$ cat config.mk
export PLATFORM = ihp-sg13g2
export DESIGN_NAME = sram_word_arbiter_flat
export DESIGN_NICKNAME = d
export VERILOG_FILES = /design/src/rtl/sram_word_arbiter_if.sv /design/src/rtl/sram_word_arbiter.sv /design/src/flat_wrapper.sv
export SDC_FILE = /design/constraint.sdc
export NUM_CORES = 1
export LEC_CHECK = 0
export BUFFER_PORTS_ARGS = -buffer_cell sg13g2_buf_2
export CAP_MARGIN = 15
export CELL_PAD_IN_SITES_DETAIL_PLACEMENT = 0
export CELL_PAD_IN_SITES_GLOBAL_PLACEMENT = 1
export CORE_UTILIZATION = 40
export DETAILED_ROUTE_END_ITERATION = 10
export PLACE_DENSITY = 0.82
export SLEW_MARGIN = 10
export SYNTH_ARGS = -nofsm -noshare
export SYNTH_HDL_FRONTEND = slang
export SYNTH_SLANG_ARGS = --single-unit
$ cat constraint.sdc
create_clock -name clk -period 4.95 [get_ports clk]
set_input_delay 0.2475 -clock clk [delete_from_list [all_inputs] [get_ports clk]]
set_output_delay 0.2475 -clock clk [all_outputs]
set_load 0.01 [all_outputs]
$ cat src/rtl/sram_word_arbiter_if.sv
`default_nettype none
// ============================================================================
// Module   : sram_word_arbiter_if
// Brief    : Per-port request/return bus plus SRAM controller word bus.
//            slave = arbiter view, master = requesters + controller view.
// Revision : 1.0 - initial release
// ============================================================================
interface sram_word_arbiter_if #(
    parameter int NPORTS = 3,
    parameter int ADDR_W = 16,
    parameter int DATA_W = 32
);
    localparam int STRB_W = DATA_W / 8;

    logic [NPORTS-1:0]        p_wr;
    logic [NPORTS-1:0]        p_rd;
    logic [NPORTS*ADDR_W-1:0] p_addr;
    logic [NPORTS*DATA_W-1:0] p_wdata;
    logic [NPORTS*STRB_W-1:0] p_wstrb;
    logic [NPORTS-1:0]        p_busy;
    logic [DATA_W-1:0]        p_rdata;
    logic [NPORTS-1:0]        p_rvalid;

    logic                     sram_wr;
    logic                     sram_rd;
    logic [ADDR_W-1:0]        sram_addr;
    logic [DATA_W-1:0]        sram_wdata;
    logic [STRB_W-1:0]        sram_wstrb;
    logic [DATA_W-1:0]        sram_rdata;
    logic                     sram_busy;

    modport master (
        output p_wr, p_rd, p_addr, p_wdata, p_wstrb, sram_rdata, sram_busy,
        input  p_busy, p_rdata, p_rvalid,
        input  sram_wr, sram_rd, sram_addr, sram_wdata, sram_wstrb
    );

    modport slave (
        input  p_wr, p_rd, p_addr, p_wdata, p_wstrb, sram_rdata, sram_busy,
        output p_busy, p_rdata, p_rvalid,
        output sram_wr, sram_rd, sram_addr, sram_wdata, sram_wstrb
    );
endinterface
`default_nettype wire

$ cat src/rtl/sram_word_arbiter.sv
`default_nettype none
// ============================================================================
// Module   : sram_word_arbiter
// Brief    : Shares one SRAM controller word interface among NPORTS requesters.
//            Macro SRAM_ARB_RR_EN selects round-robin; default is fixed priority.
// Revision : 1.0 - initial release
// ============================================================================
module sram_word_arbiter #(
    parameter int NPORTS = 3,
    parameter int ADDR_W = 16,
    parameter int DATA_W = 32
) (
    input  wire logic          clk,
    input  wire logic          reset,
    sram_word_arbiter_if.slave bus,
    output logic [2:0]         grant_id,
    output logic               active
);
    localparam int STRB_W = DATA_W / 8;
    localparam int IDX_W  = (NPORTS > 1) ? $clog2(NPORTS) : 1;

    localparam logic [0:0] ST_IDLE = 1'b0;
    localparam logic [0:0] ST_WAIT = 1'b1;

    logic [0:0]        state_q;
    logic [0:0]        state_d;

    logic [NPORTS-1:0] pending_q;
    logic [NPORTS-1:0] pending_d;
    logic [NPORTS-1:0] cap;
    logic [NPORTS-1:0] clr_mask;

    logic [ADDR_W-1:0] slot_addr_q  [NPORTS];
    logic [DATA_W-1:0] slot_wdata_q [NPORTS];
    logic [STRB_W-1:0] slot_wstrb_q [NPORTS];
    logic              slot_wr_q    [NPORTS];

    logic              win_valid;
    logic [IDX_W-1:0]  win_idx;
    logic              issue;
    logic              complete;

    logic [IDX_W-1:0]  grant_q;
    logic [IDX_W-1:0]  grant_d;
    logic [NPORTS-1:0] grant_onehot;
    logic              seen_busy_q;
    logic              seen_busy_d;

    logic              sram_wr_q;
    logic              sram_wr_d;
    logic              sram_rd_q;
    logic              sram_rd_d;
    logic [ADDR_W-1:0] sram_addr_q;
    logic [ADDR_W-1:0] sram_addr_d;
    logic [DATA_W-1:0] sram_wdata_q;
    logic [DATA_W-1:0] sram_wdata_d;
    logic [STRB_W-1:0] sram_wstrb_q;
    logic [STRB_W-1:0] sram_wstrb_d;
    logic [DATA_W-1:0] p_rdata_q;
    logic [DATA_W-1:0] p_rdata_d;
    logic [NPORTS-1:0] p_rvalid_q;
    logic [NPORTS-1:0] p_rvalid_d;

    // ------------------------------------------------------------------
    // Request capture: a port with a live request ignores further pulses.
    // ------------------------------------------------------------------
    assign cap          = (bus.p_wr | bus.p_rd) & ~pending_q;
    assign grant_onehot = NPORTS'(1) << grant_q;
    assign clr_mask     = complete ? grant_onehot : '0;
    assign pending_d    = (pending_q & ~clr_mask) | cap;

    always_ff @(posedge clk or posedge reset) begin
        if (reset) begin
            pending_q <= '0;
            for (int i = 0; i < NPORTS; i++) begin
                slot_addr_q[i]  <= '0;
                slot_wdata_q[i] <= '0;
                slot_wstrb_q[i] <= '0;
                slot_wr_q[i]    <= 1'b0;
            end
        end else begin
            pending_q <= pending_d;
            for (int i = 0; i < NPORTS; i++) begin
                if (cap[i]) begin
                    slot_addr_q[i]  <= bus.p_addr[i*ADDR_W +: ADDR_W];
                    slot_wdata_q[i] <= bus.p_wdata[i*DATA_W +: DATA_W];
                    slot_wstrb_q[i] <= bus.p_wstrb[i*STRB_W +: STRB_W];
                    // Write takes precedence when both pulses arrive together.
                    slot_wr_q[i]    <= bus.p_wr[i];
                end
            end
        end
    end

    // ------------------------------------------------------------------
    // Winner selection
    // ------------------------------------------------------------------
`ifdef SRAM_ARB_RR_EN
    logic [IDX_W-1:0] rr_ptr_q;
    int               cand;

    always_ff @(posedge clk or posedge reset) begin
        if (reset) begin
            rr_ptr_q <= '0;
        end else if (issue) begin
            rr_ptr_q <= win_idx;
        end
    end

    // Search begins one past the last granted port and wraps.
    always_comb begin
        win_valid = 1'b0;
        win_idx   = '0;
        cand      = 0;
        for (int k = 1; k <= NPORTS; k++) begin
            cand = (int'(rr_ptr_q) + k) % NPORTS;
            if (!win_valid && pending_q[IDX_W'(cand)]) begin
                win_valid = 1'b1;
                win_idx   = IDX_W'(cand);
            end
        end
    end
`else
    always_comb begin
        win_valid = 1'b0;
        win_idx   = '0;
        for (int k = NPORTS - 1; k >= 0; k--) begin
            if (pending_q[IDX_W'(k)]) begin
                win_valid = 1'b1;
                win_idx   = IDX_W'(k);
            end
        end
    end
`endif

    // ------------------------------------------------------------------
    // FSM: state register
    // ------------------------------------------------------------------
    always_ff @(posedge clk or posedge reset) begin
        if (reset) begin
            state_q <= ST_IDLE;
        end else begin
            state_q <= state_d;
        end
    end

    // ------------------------------------------------------------------
    // FSM: next state
    // ------------------------------------------------------------------
    always_comb begin
        state_d  = state_q;
        issue    = 1'b0;
        complete = 1'b0;
        case (state_q)
            ST_IDLE: begin
                if (win_valid && !bus.sram_busy) begin
                    issue   = 1'b1;
                    state_d = ST_WAIT;
                end
            end
            ST_WAIT: begin
                // Completion needs a busy period first; the issue cycle itself is not one.
                if (seen_busy_q && !bus.sram_busy) begin
                    complete = 1'b1;
                    state_d  = ST_IDLE;
                end
            end
            default: state_d = ST_IDLE;
        endcase
    end

    // ------------------------------------------------------------------
    // FSM: outputs (registered through the _q stage below)
    // ------------------------------------------------------------------
    always_comb begin
        sram_wr_d    = issue &  slot_wr_q[win_idx];
        sram_rd_d    = issue & ~slot_wr_q[win_idx];
        sram_addr_d  = issue ? slot_addr_q[win_idx]  : sram_addr_q;
        sram_wdata_d = issue ? slot_wdata_q[win_idx] : sram_wdata_q;
        sram_wstrb_d = issue ? slot_wstrb_q[win_idx] : sram_wstrb_q;
        grant_d      = issue ? win_idx : grant_q;

        seen_busy_d  = seen_busy_q;
        if (issue) begin
            seen_busy_d = 1'b0;
        end else if (state_q == ST_WAIT && bus.sram_busy) begin
            seen_busy_d = 1'b1;
        end

        p_rvalid_d = '0;
        p_rdata_d  = p_rdata_q;
        if (complete && !slot_wr_q[grant_q]) begin
            p_rvalid_d = grant_onehot;
            p_rdata_d  = bus.sram_rdata;
        end
    end

    always_ff @(posedge clk or posedge reset) begin
        if (reset) begin
            sram_wr_q    <= 1'b0;
            sram_rd_q    <= 1'b0;
            sram_addr_q  <= '0;
            sram_wdata_q <= '0;
            sram_wstrb_q <= '0;
            grant_q      <= '0;
            seen_busy_q  <= 1'b0;
            p_rvalid_q   <= '0;
            p_rdata_q    <= '0;
        end else begin
            sram_wr_q    <= sram_wr_d;
            sram_rd_q    <= sram_rd_d;
            sram_addr_q  <= sram_addr_d;
            sram_wdata_q <= sram_wdata_d;
            sram_wstrb_q <= sram_wstrb_d;
            grant_q      <= grant_d;
            seen_busy_q  <= seen_busy_d;
            p_rvalid_q   <= p_rvalid_d;
            p_rdata_q    <= p_rdata_d;
        end
    end

    assign bus.sram_wr    = sram_wr_q;
    assign bus.sram_rd    = sram_rd_q;
    assign bus.sram_addr  = sram_addr_q;
    assign bus.sram_wdata = sram_wdata_q;
    assign bus.sram_wstrb = sram_wstrb_q;
    assign bus.p_busy     = pending_q;
    assign bus.p_rdata    = p_rdata_q;
    assign bus.p_rvalid   = p_rvalid_q;

    assign grant_id = 3'(grant_q);
    assign active   = (|pending_q) | (state_q != ST_IDLE);

endmodule
`default_nettype wire

$ cat src/flat_wrapper.sv
// flat-port wrapper written by rule: the top's interface ports become plain ports
module sram_word_arbiter_flat 
#(
    parameter int NPORTS = 3,
    parameter int ADDR_W = 16,
    parameter int DATA_W = 32
)
  (clk, reset, grant_id, active, bus_p_wr, bus_p_rd, bus_p_addr, bus_p_wdata, bus_p_wstrb, bus_sram_rdata, bus_sram_busy, bus_p_busy, bus_p_rdata, bus_p_rvalid, bus_sram_wr, bus_sram_rd, bus_sram_addr, bus_sram_wdata, bus_sram_wstrb);
  sram_word_arbiter_if #(.NPORTS(NPORTS), .ADDR_W(ADDR_W), .DATA_W(DATA_W)) bus_i ();
  input  wire logic clk;
  input  wire logic reset;
  output logic [2:0] grant_id;
  output logic active;
  input wire logic [$bits(bus_i.p_wr)-1:0] bus_p_wr;
  input wire logic [$bits(bus_i.p_rd)-1:0] bus_p_rd;
  input wire logic [$bits(bus_i.p_addr)-1:0] bus_p_addr;
  input wire logic [$bits(bus_i.p_wdata)-1:0] bus_p_wdata;
  input wire logic [$bits(bus_i.p_wstrb)-1:0] bus_p_wstrb;
  input wire logic [$bits(bus_i.sram_rdata)-1:0] bus_sram_rdata;
  input wire logic [$bits(bus_i.sram_busy)-1:0] bus_sram_busy;
  output wire logic [$bits(bus_i.p_busy)-1:0] bus_p_busy;
  output wire logic [$bits(bus_i.p_rdata)-1:0] bus_p_rdata;
  output wire logic [$bits(bus_i.p_rvalid)-1:0] bus_p_rvalid;
  output wire logic [$bits(bus_i.sram_wr)-1:0] bus_sram_wr;
  output wire logic [$bits(bus_i.sram_rd)-1:0] bus_sram_rd;
  output wire logic [$bits(bus_i.sram_addr)-1:0] bus_sram_addr;
  output wire logic [$bits(bus_i.sram_wdata)-1:0] bus_sram_wdata;
  output wire logic [$bits(bus_i.sram_wstrb)-1:0] bus_sram_wstrb;
  assign bus_i.p_wr = bus_p_wr;
  assign bus_i.p_rd = bus_p_rd;
  assign bus_i.p_addr = bus_p_addr;
  assign bus_i.p_wdata = bus_p_wdata;
  assign bus_i.p_wstrb = bus_p_wstrb;
  assign bus_i.sram_rdata = bus_sram_rdata;
  assign bus_i.sram_busy = bus_sram_busy;
  assign bus_p_busy = bus_i.p_busy;
  assign bus_p_rdata = bus_i.p_rdata;
  assign bus_p_rvalid = bus_i.p_rvalid;
  assign bus_sram_wr = bus_i.sram_wr;
  assign bus_sram_rd = bus_i.sram_rd;
  assign bus_sram_addr = bus_i.sram_addr;
  assign bus_sram_wdata = bus_i.sram_wdata;
  assign bus_sram_wstrb = bus_i.sram_wstrb;
  sram_word_arbiter #(.NPORTS(NPORTS), .ADDR_W(ADDR_W), .DATA_W(DATA_W)) u_core (.clk(clk), .reset(reset), .bus(bus_i), .grant_id(grant_id), .active(active));
endmodule
==> impl_metrics.json, run 1 <==
{
  "clock_path_buffers": 3,
  "ys_top_cells_by_area": "dfrbpq_1 (66%), mux2_1 (29%), buf_8 (0.95%)",
  "tns_ns": 0,
  "utilization_pct": 51.49,
  "cp_cell_sequence": "inv_1, o21ai_1, buf_1, buf_1, buf_1, buf_1, mux2_1",
  "slew_headroom_pct": 73.99,
  "rsz0062_at_grt": "false",
  "busiest_layer": "Metal2",
  "end_kind": "flip-flop",
  "grt_pass1_vias": 5619,
  "die_x_um": 228,
  "synth_seq_cells": 200,
  "worstHoldEndpoint": "u_core.slot_wdata_q[94]$_DFFE_PP0P_",
  "fin_crit_sh_pct": 37.68,
  "synth_area_leader_cell": "dfrbpq_1",
  "portBuffers": 237,
  "cts_tree": "done",
  "hold_viol_final": 0,
  "reg2reg_to": "u_core.slot_wdata_q[46]$_DFFE_PP0P_",
  "num_vias": 4786,
  "overflow": 0,
  "routedWlPerCell_um": 33.17,
  "wl_metal4_um": 42,
  "path_clk_slew_ns": 0.03,
  "r2r_slack_ns": 3.08,
  "core_area_um2": 36380,
  "place_congestion": 0.5445,
  "grt_pass1_wl_um": 41370,
  "cp_slowest_cell": "buf_1",
  "row_count": 50,
  "seq_area_frac_synth_pct": 65.76,
  "worstPathArrival_ns": 2.11,
  "first_pass_iters": 6,
  "routed-wl-metal3_um": 14110,
  "violations": "fanout limit",
  "synth.most_common_cell": "mux2_1",
  "max_freq_mhz": 536.1,
  "syn_area_um2": 14900,
  "outcome": "finished with violations",
  "cts.htree.levels": 5,
  "synthCells": 504,
  "vdd_drop_max_v": 0.004974,
  "hp-start": "bus_p_wdata[30]",
  "avgViaCountPerCell": 5.704,
  "ff2ff_path_depth": 7,
  "critPathKind": "flip-flop to flip-flop",
  "hpwlAfterDp_um": 22050,
  "routed_wl_um": 27830,
  "n_antenna_cell": 0,
  "insertion_delay_ns": 0.38,
  "final_nets": 1030,
  "setup_viol": 0,
  "finalMaxSlewViolations": 0,
  "use_metal3_pct": 12.91,
  "cp_max_fo": 8,
  "slowest_delay_ns": 0.28,
  "dieHeight_um": 228,
  "die_area_um2": 51980,
  "drv_cap": 0,
  "wirelength_metal2_um": 13670,
  "synth_warnings": 1,
  "ys_top_cells_by_count": "mux2_1 (242), dfrbpq_1 (200), buf_2 (14), buf_4 (8)",
  "worst_ep_required_time_ns": 5.20,
  "track_usage_pct": 7.043,
  "tapCellCount": 0,
  "synth_top_cell_area_share_pct": 65.76,
  "cts.sinks": 200,
  "period_minus_slack_ns": 1.865,
  "p_leak_nw": 1261,
  "reg2reg_from": "u_core.bus.p_busy[1]$_DFF_PP0_",
  "min_path_cells": 2,
  "cts_root_buffer": "buf_8",
  "drc": 0,
  "dr.first_iter.drc_count": 179,
  "hold_path_class": "input pin to flip-flop",
  "antenna_found_initial": 0,
  "fin_skew_ns": 0.01332,
  "crit_path_frequent_cell": "buf_1",
  "syn_area_per_cell_um2": 29.56,
  "synth_cell_types": 21,
  "ios": 293,
  "tightestPinTransition_ns": 0.6522,
  "cp-start-kind": "flip-flop",
  "cts-buffers-inserted": 49,
  "initial_core_util_pct": 40.96,
  "grt_max_degree": 17,
  "synthFlopType": "dfrbpq_1",
  "fanout_violations": 1,
  "use_metal2_pct": 15.42,
  "pwr_density_cell_nw_per_um2": 349.2,
  "drive_above_1_share_pct": 34.68,
  "ant_nets": 0,
  "syn_to_final_growth_pct": 25.72,
  "use_metal4_pct": 0
}
metrics by stage:
step / worst slack (ns) / hold WS, ns / area, um2 / instances / total power, mW
final: 3.085 / 0.06294 / 18730 / 839 / 6.541
after global routing: 2.836 / 0.006661 / 18730 / 839 / 6.833
after CTS: 3.016 / 0.01550 / 18700 / 837 / 6.602
after detailed placement: 2.814 / 0.2811 / 17150 / 780 / 5.151
after global placement: 2.826 / 0.2830 / 17150 / 780 / 5.121
after floorplan: 1.104 / 0.2586 / 14910 / 506 / 4.650
metal layers:
layer / part of all wire (%) / vias up
Metal5: 0 / -
Metal4: 0.15 / 0
Metal3: 51 / 4
Metal2: 49 / 2161
Metal1: - / 2621
cell type report:
type                    instances  area (um2)
fillers                      1896       17650
clock inverters                 8       43.55
repair buffers                308        2684
tie cells                       3       21.77
inverters                       5       27.22
clock buffers                  49        1504
flip-flops and latches        200        9798
multi-input cells             266        4654
sequential cells by signal, summed over array words and instances (netlist names):
| signal | cells |
|---|---|
| u_core.slot_wdata_q | 64 |
| u_core.bus.p_rdata | 32 |
| u_core.bus.sram_wdata | 32 |
| u_core.slot_addr_q | 32 |
| u_core.bus.sram_addr | 16 |
| u_core.slot_wstrb_q | 8 |
| u_core.bus.sram_wstrb | 4 |
| u_core.bus.p_busy | 3 |
| u_core.bus.p_rvalid | 2 |
| u_core.slot_wr_q | 2 |
| u_core.bus.sram_rd | 1 |
| u_core.bus.sram_wr | 1 |
| u_core.grant_q | 1 |
| u_core.seen_busy_q | 1 |
| u_core.state_q | 1 |
placed cells by master, fill, tap and decap left out:
master         Yosys  layout
nor2_2             1       1
a21o_1             1       1
mux2_2             3       3
nor3_1             2       2
or4_1              1       1
buf_1              4      69
dlygate4sd3_1      0       2
buf_16             0      16
dfrbpq_1         200     200
and2_1             1       1
o21ai_1            6       6
buf_2             14     237
mux2_1           242     242
nor2_1             2       2
nor2b_1            1       1
nand2_1            3       3
inv_1              5      13
nand3b_1           1       1
nor2b_2            1       1
tielo              1       3
buf_8              6      33
or3_1              1       1
kinds of logic (layout without fill, tap and decap cells):
group / count (synthesis) / in the layout / share of synthesized area, %
mux: 245 / 245 / 29.87
flops: 200 / 200 / 65.76
buf+inv: 37 / 370 / 2.959
simple gates: 14 / 14 / 0.9133
compound gates: 7 / 7 / 0.4506
other cells: 1 / 3 / 0.04871
worst max-delay path: cells and delay by family, from the launching register on:
family,cells,cell delay (ns)
buffers and inverters,5,1.11
flip-flops,1,0.24
multiplexers,1,0.20
AO/OA/AOI/OAI,1,0.18
how the worst max path moves through the flow:
stage                                        start                                  end  slack, ns  cells after the start
finish              u_core.bus.p_busy[1]$_DFF_PP0_  u_core.slot_wdata_q[46]$_DFFE_PP0P_       3.08                      7
global route        u_core.bus.p_busy[1]$_DFF_PP0_  u_core.slot_wdata_q[50]$_DFFE_PP0P_       2.84                      7
CTS                 u_core.bus.p_busy[1]$_DFF_PP0_  u_core.slot_wdata_q[47]$_DFFE_PP0P_       3.02                      7
detailed placement                     bus_p_wr[0]  u_core.slot_wdata_q[79]$_DFFE_PP0P_       2.81                      6
global placement                       bus_p_wr[0]  u_core.slot_wdata_q[79]$_DFFE_PP0P_       2.83                      6
floorplan                                    reset       u_core.bus.p_busy[0]$_DFF_PP0_       1.10                      1
where the power goes:
group / internal, mW / switching, mW
Clock: 0.964 / 0.472
Sequential: 3.29 / 0.269
Combinational: 0.981 / 0.561
Total: 5.24 / 1.30
repair_timing:
| action | in CTS | in global routing |
|---|---|---|
| setup endpoints to repair | 0 | 0 |
| hold buffers | 0 | 2 |
| resized for setup | 0 | 0 |
| setup buffers | 0 | 0 |
| hold endpoints to repair | 0 | 1 |
(Power assumes the default switching activity.)
==> run 2: changes to the inputs <==
Clock period 4.95 ns to 1.9 ns, I/O delays scaled along.
==> impl_metrics.json, run 2 (synthesis gave the netlist of run 1 again) <==
{
  "drv_cap": 0,
  "regArea_um2": 9798,
  "ctsResizeCount": 0,
  "r2r_slack_ns": 0.56,
  "finalMaxSlewViolations": 0,
  "period_minus_slack_ns": 1.343,
  "tns_ns": 0,
  "fanout_violations": 1,
  "wirelength_metal2_um": 16730,
  "dieHeight_um": 228,
  "mostFrequentLayoutCells": "buf_2 (246), mux2_1 (242), dfrbpq_1 (200)",
  "rsz0062_at_grt": "false",
  "cp-start-kind": "flip-flop",
  "row_count": 50,
  "tightestPinTransition_ns": 0.3021,
  "ant_nets": 0,
  "cp_max_fo": 8,
  "final_cells": 987,
  "first_pass_iters": 4,
  "cts_root_buffer": "buf_8",
  "pwr_density_cell_nw_per_um2": 825.2,
  "slowest_delay_ns": 0.33,
  "largest_reg_flops": 64,
  "placed_cells": 789,
  "crit_path_frequent_cell": "mux2_1",
  "max_freq_mhz": 744.7,
  "tapCellCount": 0,
  "place_area_um2": 17260,
  "cts.htree.levels": 5,
  "syn_to_final_growth_pct": 41.70,
  "die_area_um2": 51980,
  "grt_max_degree": 17,
  "layout_commonest_cell": "buf_2",
  "dr.first_iter.drc_count": 233,
  "final_cell_area_um2": 21110,
  "overflow": 0,
  "cts_setup_buffers": 0,
  "hpwlAfterDp_um": 22550,
  "drc": 0,
  "end_kind": "flip-flop",
  "cp_slowest_cell": "nor2b_2",
  "num-fill-cells": 1679,
  "worst_ep_required_time_ns": 2.15,
  "antenna_found_initial": 0,
  "wl_metal4_um": 387,
  "multiInputGateArea_um2": 4654,
  "die_x_um": 228,
  "largest_register": "u_core.slot_wdata_q",
  "place_congestion": 0.5263,
  "slew_headroom_pct": 87.95,
  "worstPathArrival_ns": 1.60,
  "critPathKind": "flip-flop to flip-flop",
  "cts-buffers-inserted": 49,
  "num_vias": 5470,
  "n_antenna_cell": 0,
  "p_leak_nw": 1177,
  "routed-wl-metal3_um": 15690,
  "top_layer": "Metal4",
  "avgViaCountPerCell": 5.542,
  "track_usage_pct": 8.299,
  "final_nets": 1178,
  "vdd_drop_max_v": 0.008886,
  "insertion_delay_ns": 0.37,
  "fin_crit_sh_pct": 70.68,
  "routedWlPerCell_um": 33.24,
  "grt_pass1_vias": 6155,
  "ff2ff_path_depth": 5,
  "outcome": "finished with violations",
  "initial_core_util_pct": 40.96,
  "whs_ns": 0.1192,
  "path_clk_slew_ns": 0.03,
  "grt_pass1_wl_um": 48410,
  "violations": "fanout limit",
  "ios": 293,
  "drive_above_1_share_pct": 30.70,
  "routed_wl_um": 32810,
  "cts.sinks": 200,
  "fin_skew_ns": 0.006616,
  "portBuffers": 237,
  "hold_path_class": "input pin to asynchronous set/reset pin",
  "setup_viol": 0,
  "cts_tree": "done",
  "core_area_um2": 36380,
  "clock_path_buffers": 3,
  "cp_cell_sequence": "nor2b_2, buf_8, buf_2, mux2_1, mux2_1",
  "hold_viol_final": 0,
  "finalPower_mw": 17.42
}
## run 2: cell types whose count changed in the layout (fill, tap and decap cells not counted)
cell | before | now
dlygate4sd3_1 | 2 | 141
buf_2 | 237 | 246
buf_1 | 69 | 67
buf_4 | 0 | 1
buf_8 | 33 | 34
inv_1 | 13 | 12
inv_4 | 0 | 1
## run 2: stage by stage
stage / util, % / setup slack [ns]
after floorplan: - / 0.7196
after global placement: 47.45 / 0.5588
after detailed placement: 47.45 / 0.5256
after CTS: 58.03 / 0.5188
after global routing: 58.03 / 0.4360
final: 58.03 / 0.5572
## run 2: what timing repair did
| action | CTS | global route |
|---|---|---|
| setup endpoints to repair | 0 | 0 |
| hold buffers | 141 | 0 |
| hold endpoints to repair | 141 | 0 |
## run 2: critical path: cells and delay by family (launching register included)
family | cells | cell delay, ns
buffers and inverters | 2 | 0.34
and+or+nand+nor | 1 | 0.33
muxes | 2 | 0.31
DFF | 1 | 0.24
## run 2: layer usage
metal,vias to the layer above,track usage [%]
Metal3,38,13.97
Metal1,2911,-
Metal5,-,0
Metal4,0,0.09261
Metal2,2521,19.66
## run 2: layout make-up
type	instances	area share (%)
clock inverter	8	0.2063
clock buffer	49	7.124
timing repair buffer	456	23.96
multi-input combinational	266	22.04
tie	3	0.1031
sequential	200	46.41
inverter	5	0.1547
## run 2: worst paths after layout
check	start	to
worst min-delay path	reset	u_core.bus.p_rdata[7]$_DFFE_PP0P_
max in group asynchronous	reset	u_core.bus.p_rdata[28]$_DFFE_PP0P_
worst max-delay path	u_core.bus.p_busy[1]$_DFF_PP0_	u_core.bus.sram_wdata[31]$_DFFE_PP0P_
worst max register to register	u_core.bus.p_busy[1]$_DFF_PP0_	u_core.bus.sram_wdata[31]$_DFFE_PP0P_
worst min register to register	u_core.slot_wr_q[2]$_DFFE_PP0P_	u_core.bus.p_rvalid[0]$_DFF_PP0_
min in group clk	bus_p_rd[1]	u_core.slot_wdata_q[41]$_DFFE_PP0P_
## run 2: power breakdown
group | internal (mW) | switching [mW]
clock | 2.51 | 1.27
sequential | 8.58 | 0.754
combinational | 2.74 | 1.56
==> run 3: changes to the inputs <==
Clock period 1.9 ns to 1.3 ns, I/O delays scaled along.
==> impl_metrics.json, run 3 (synthesis gave the netlist of run 1 again) <==
{
  "layout_commonest_cell": "buf_2",
  "die_area_um2": 51980,
  "initial_core_util_pct": 40.96,
  "clock_path_buffers": 3,
  "cts_root_buffer": "buf_8",
  "cts-buffers-inserted": 49,
  "critical_path.top_delay_family": "multiplexers",
  "cts.htree.levels": 5,
  "largest_register": "u_core.slot_wdata_q",
  "reg2reg_from": "u_core.grant_q[0]$_DFFE_PP0P_",
  "dieHeight_um": 228,
  "slew_headroom_pct": 88.40,
  "hold_viol_final": 0,
  "largest_reg_flops": 64,
  "p_leak_nw": 1159,
  "ff2ff_path_depth": 4,
  "reg2reg_to": "u_core.bus.p_rdata[15]$_DFFE_PP0P_",
  "cp_cell_sequence": "mux2_2, nor2_2, buf_1, mux2_1",
  "grt_max_degree": 17,
  "syn_to_final_growth_pct": 43.56,
  "dr.first_iter.drc_count": 217,
  "pwr_density_cell_nw_per_um2": 1199,
  "ios": 293,
  "outcome": "finished with violations",
  "grt_pass1_wl_um": 48240,
  "place_congestion": 0.5324,
  "use_metal2_pct": 19.20,
  "tapCellCount": 0,
  "cp_slowest_cell": "dfrbpq_1",
  "path_clk_slew_ns": 0.03,
  "overflow": 0,
  "row_count": 50,
  "ctsResizeCount": 0,
  "die_x_um": 228,
  "end_kind": "flip-flop",
  "fin_skew_ns": 0.01004,
  "vdd_drop_max_v": 0.01757,
  "rsz0062_at_grt": "false",
  "num_vias": 5481,
  "hold_path_class": "input pin to asynchronous set/reset pin",
  "period_minus_slack_ns": 1.189,
  "drv_cap": 0,
  "final_nets": 1194,
  "busiest_layer": "Metal2",
  "max_freq_mhz": 841.1,
  "setup_slack_ns": 0.1111,
  "final_cells": 1003,
  "cts_tree": "done",
  "routed_wl_um": 32400,
  "setup_viol": 0,
  "finalMaxSlewViolations": 0,
  "drive_above_1_share_pct": 32.10,
  "cp.buffers_inverters": 1,
  "track_usage_pct": 8.245,
  "grt_pass1_vias": 6292,
  "r2r_slack_ns": 0.11,
  "critPathKind": "flip-flop to flip-flop",
  "n_antenna_cell": 0,
  "cts_hold_buf": 141,
  "placed_cells": 805,
  "tightestPinTransition_ns": 0.2909,
  "place_ws_ns": 0.1335,
  "utilization_pct": 58.80,
  "cp_max_fo": 8,
  "worst_ep_required_time_ns": 1.54,
  "num-fill-cells": 1695,
  "use_metal3_pct": 14.17,
  "cts.sinks": 200,
  "fanout_violations": 1,
  "fin_crit_sh_pct": 91.45,
  "mostFrequentLayoutCells": "buf_2 (255), mux2_1 (242), dfrbpq_1 (200)",
  "cp-start-kind": "flip-flop",
  "portBuffers": 237,
  "hpwlAfterDp_um": 22310,
  "regArea_um2": 9798,
  "avgViaCountPerCell": 5.465,
  "slowest_delay_ns": 0.25,
  "drc": 0,
  "antenna_found_initial": 0,
  "tns_ns": 0,
  "insertion_delay_ns": 0.37,
  "routedWlPerCell_um": 32.30,
  "ant_nets": 0,
  "use_metal4_pct": 0.06735,
  "worstPathArrival_ns": 1.43,
  "violations": "fanout limit",
  "multiInputGateArea_um2": 4654,
  "cp_num_cells": 4,
  "cts_setup_buffers": 0,
  "core_area_um2": 36380,
  "first_pass_iters": 4
}
## run 3: cell count changes in the layout (fill, tap and decap cells not counted)
cell / previous run / this run
buf_1: 67 / 64
buf_2: 246 / 255
buf_4: 1 / 3
buf_8: 34 / 42
## run 3: worst register-to-register path, stage delays in order (launching register included)
cell      delay (ns)
dfrbpq_1        0.25
mux2_2          0.21
nor2_2          0.11
buf_1           0.25
mux2_1          0.24
## run 3: layer usage
layer / routed length (um) / vias up / share of wire, %
Metal2: 16720 / 2503 / 52
Metal1: - / 2952 / -
Metal4: 145 / 0 / 0.45
Metal3: 15530 / 26 / 48
Metal5: 0 / - / 0
## run 3: how the worst max path moves through the flow
stage,from,to,slack (ns)
6_report,u_core.grant_q[0]$_DFFE_PP0P_,u_core.bus.p_rdata[15]$_DFFE_PP0P_,0.11
5_1_grt,u_core.bus.p_busy[1]$_DFF_PP0_,u_core.bus.sram_wdata[23]$_DFFE_PP0P_,0.05
4_1_cts,u_core.bus.p_busy[1]$_DFF_PP0_,u_core.bus.sram_wdata[23]$_DFFE_PP0P_,0.12
3_5_place_dp,u_core.bus.p_busy[1]$_DFF_PP0_,u_core.bus.sram_wdata[21]$_DFFE_PP0P_,0.13
3_3_place_gp,u_core.bus.p_busy[1]$_DFF_PP0_,u_core.bus.sram_wdata[5]$_DFFE_PP0P_,0.13
2_1_floorplan,reset,u_core.bus.p_busy[0]$_DFF_PP0_,0.15
## run 3: final cells by class
type / count / share of cell area, %
clock buffers: 49 / 7.032
multi-input cells: 266 / 21.76
inverters: 5 / 0.1527
repair buffers: 472 / 24.95
tie cells: 3 / 0.1018
clock inverters: 8 / 0.2036
flip-flops and latches: 200 / 45.81
## run 3: per-stage QoR
step	total power, mW	hold slack [ns]	area [um2]
6_report	25.64	0.08648	21390
5_1_grt	26.71	0.07981	21390
4_1_cts	25.68	0.07579	21390
3_5_place_dp	19.85	0.2382	17540
3_3_place_gp	19.77	0.2350	17530
2_1_floorplan	17.60	0.1740	14920
## run 3: power breakdown
part | total (mW) | internal, mW | switching, mW
Combinational | 6.48 | 4.17 | 2.30
Clock | 5.53 | 3.67 | 1.86
Sequential | 13.6 | 12.5 | 1.09
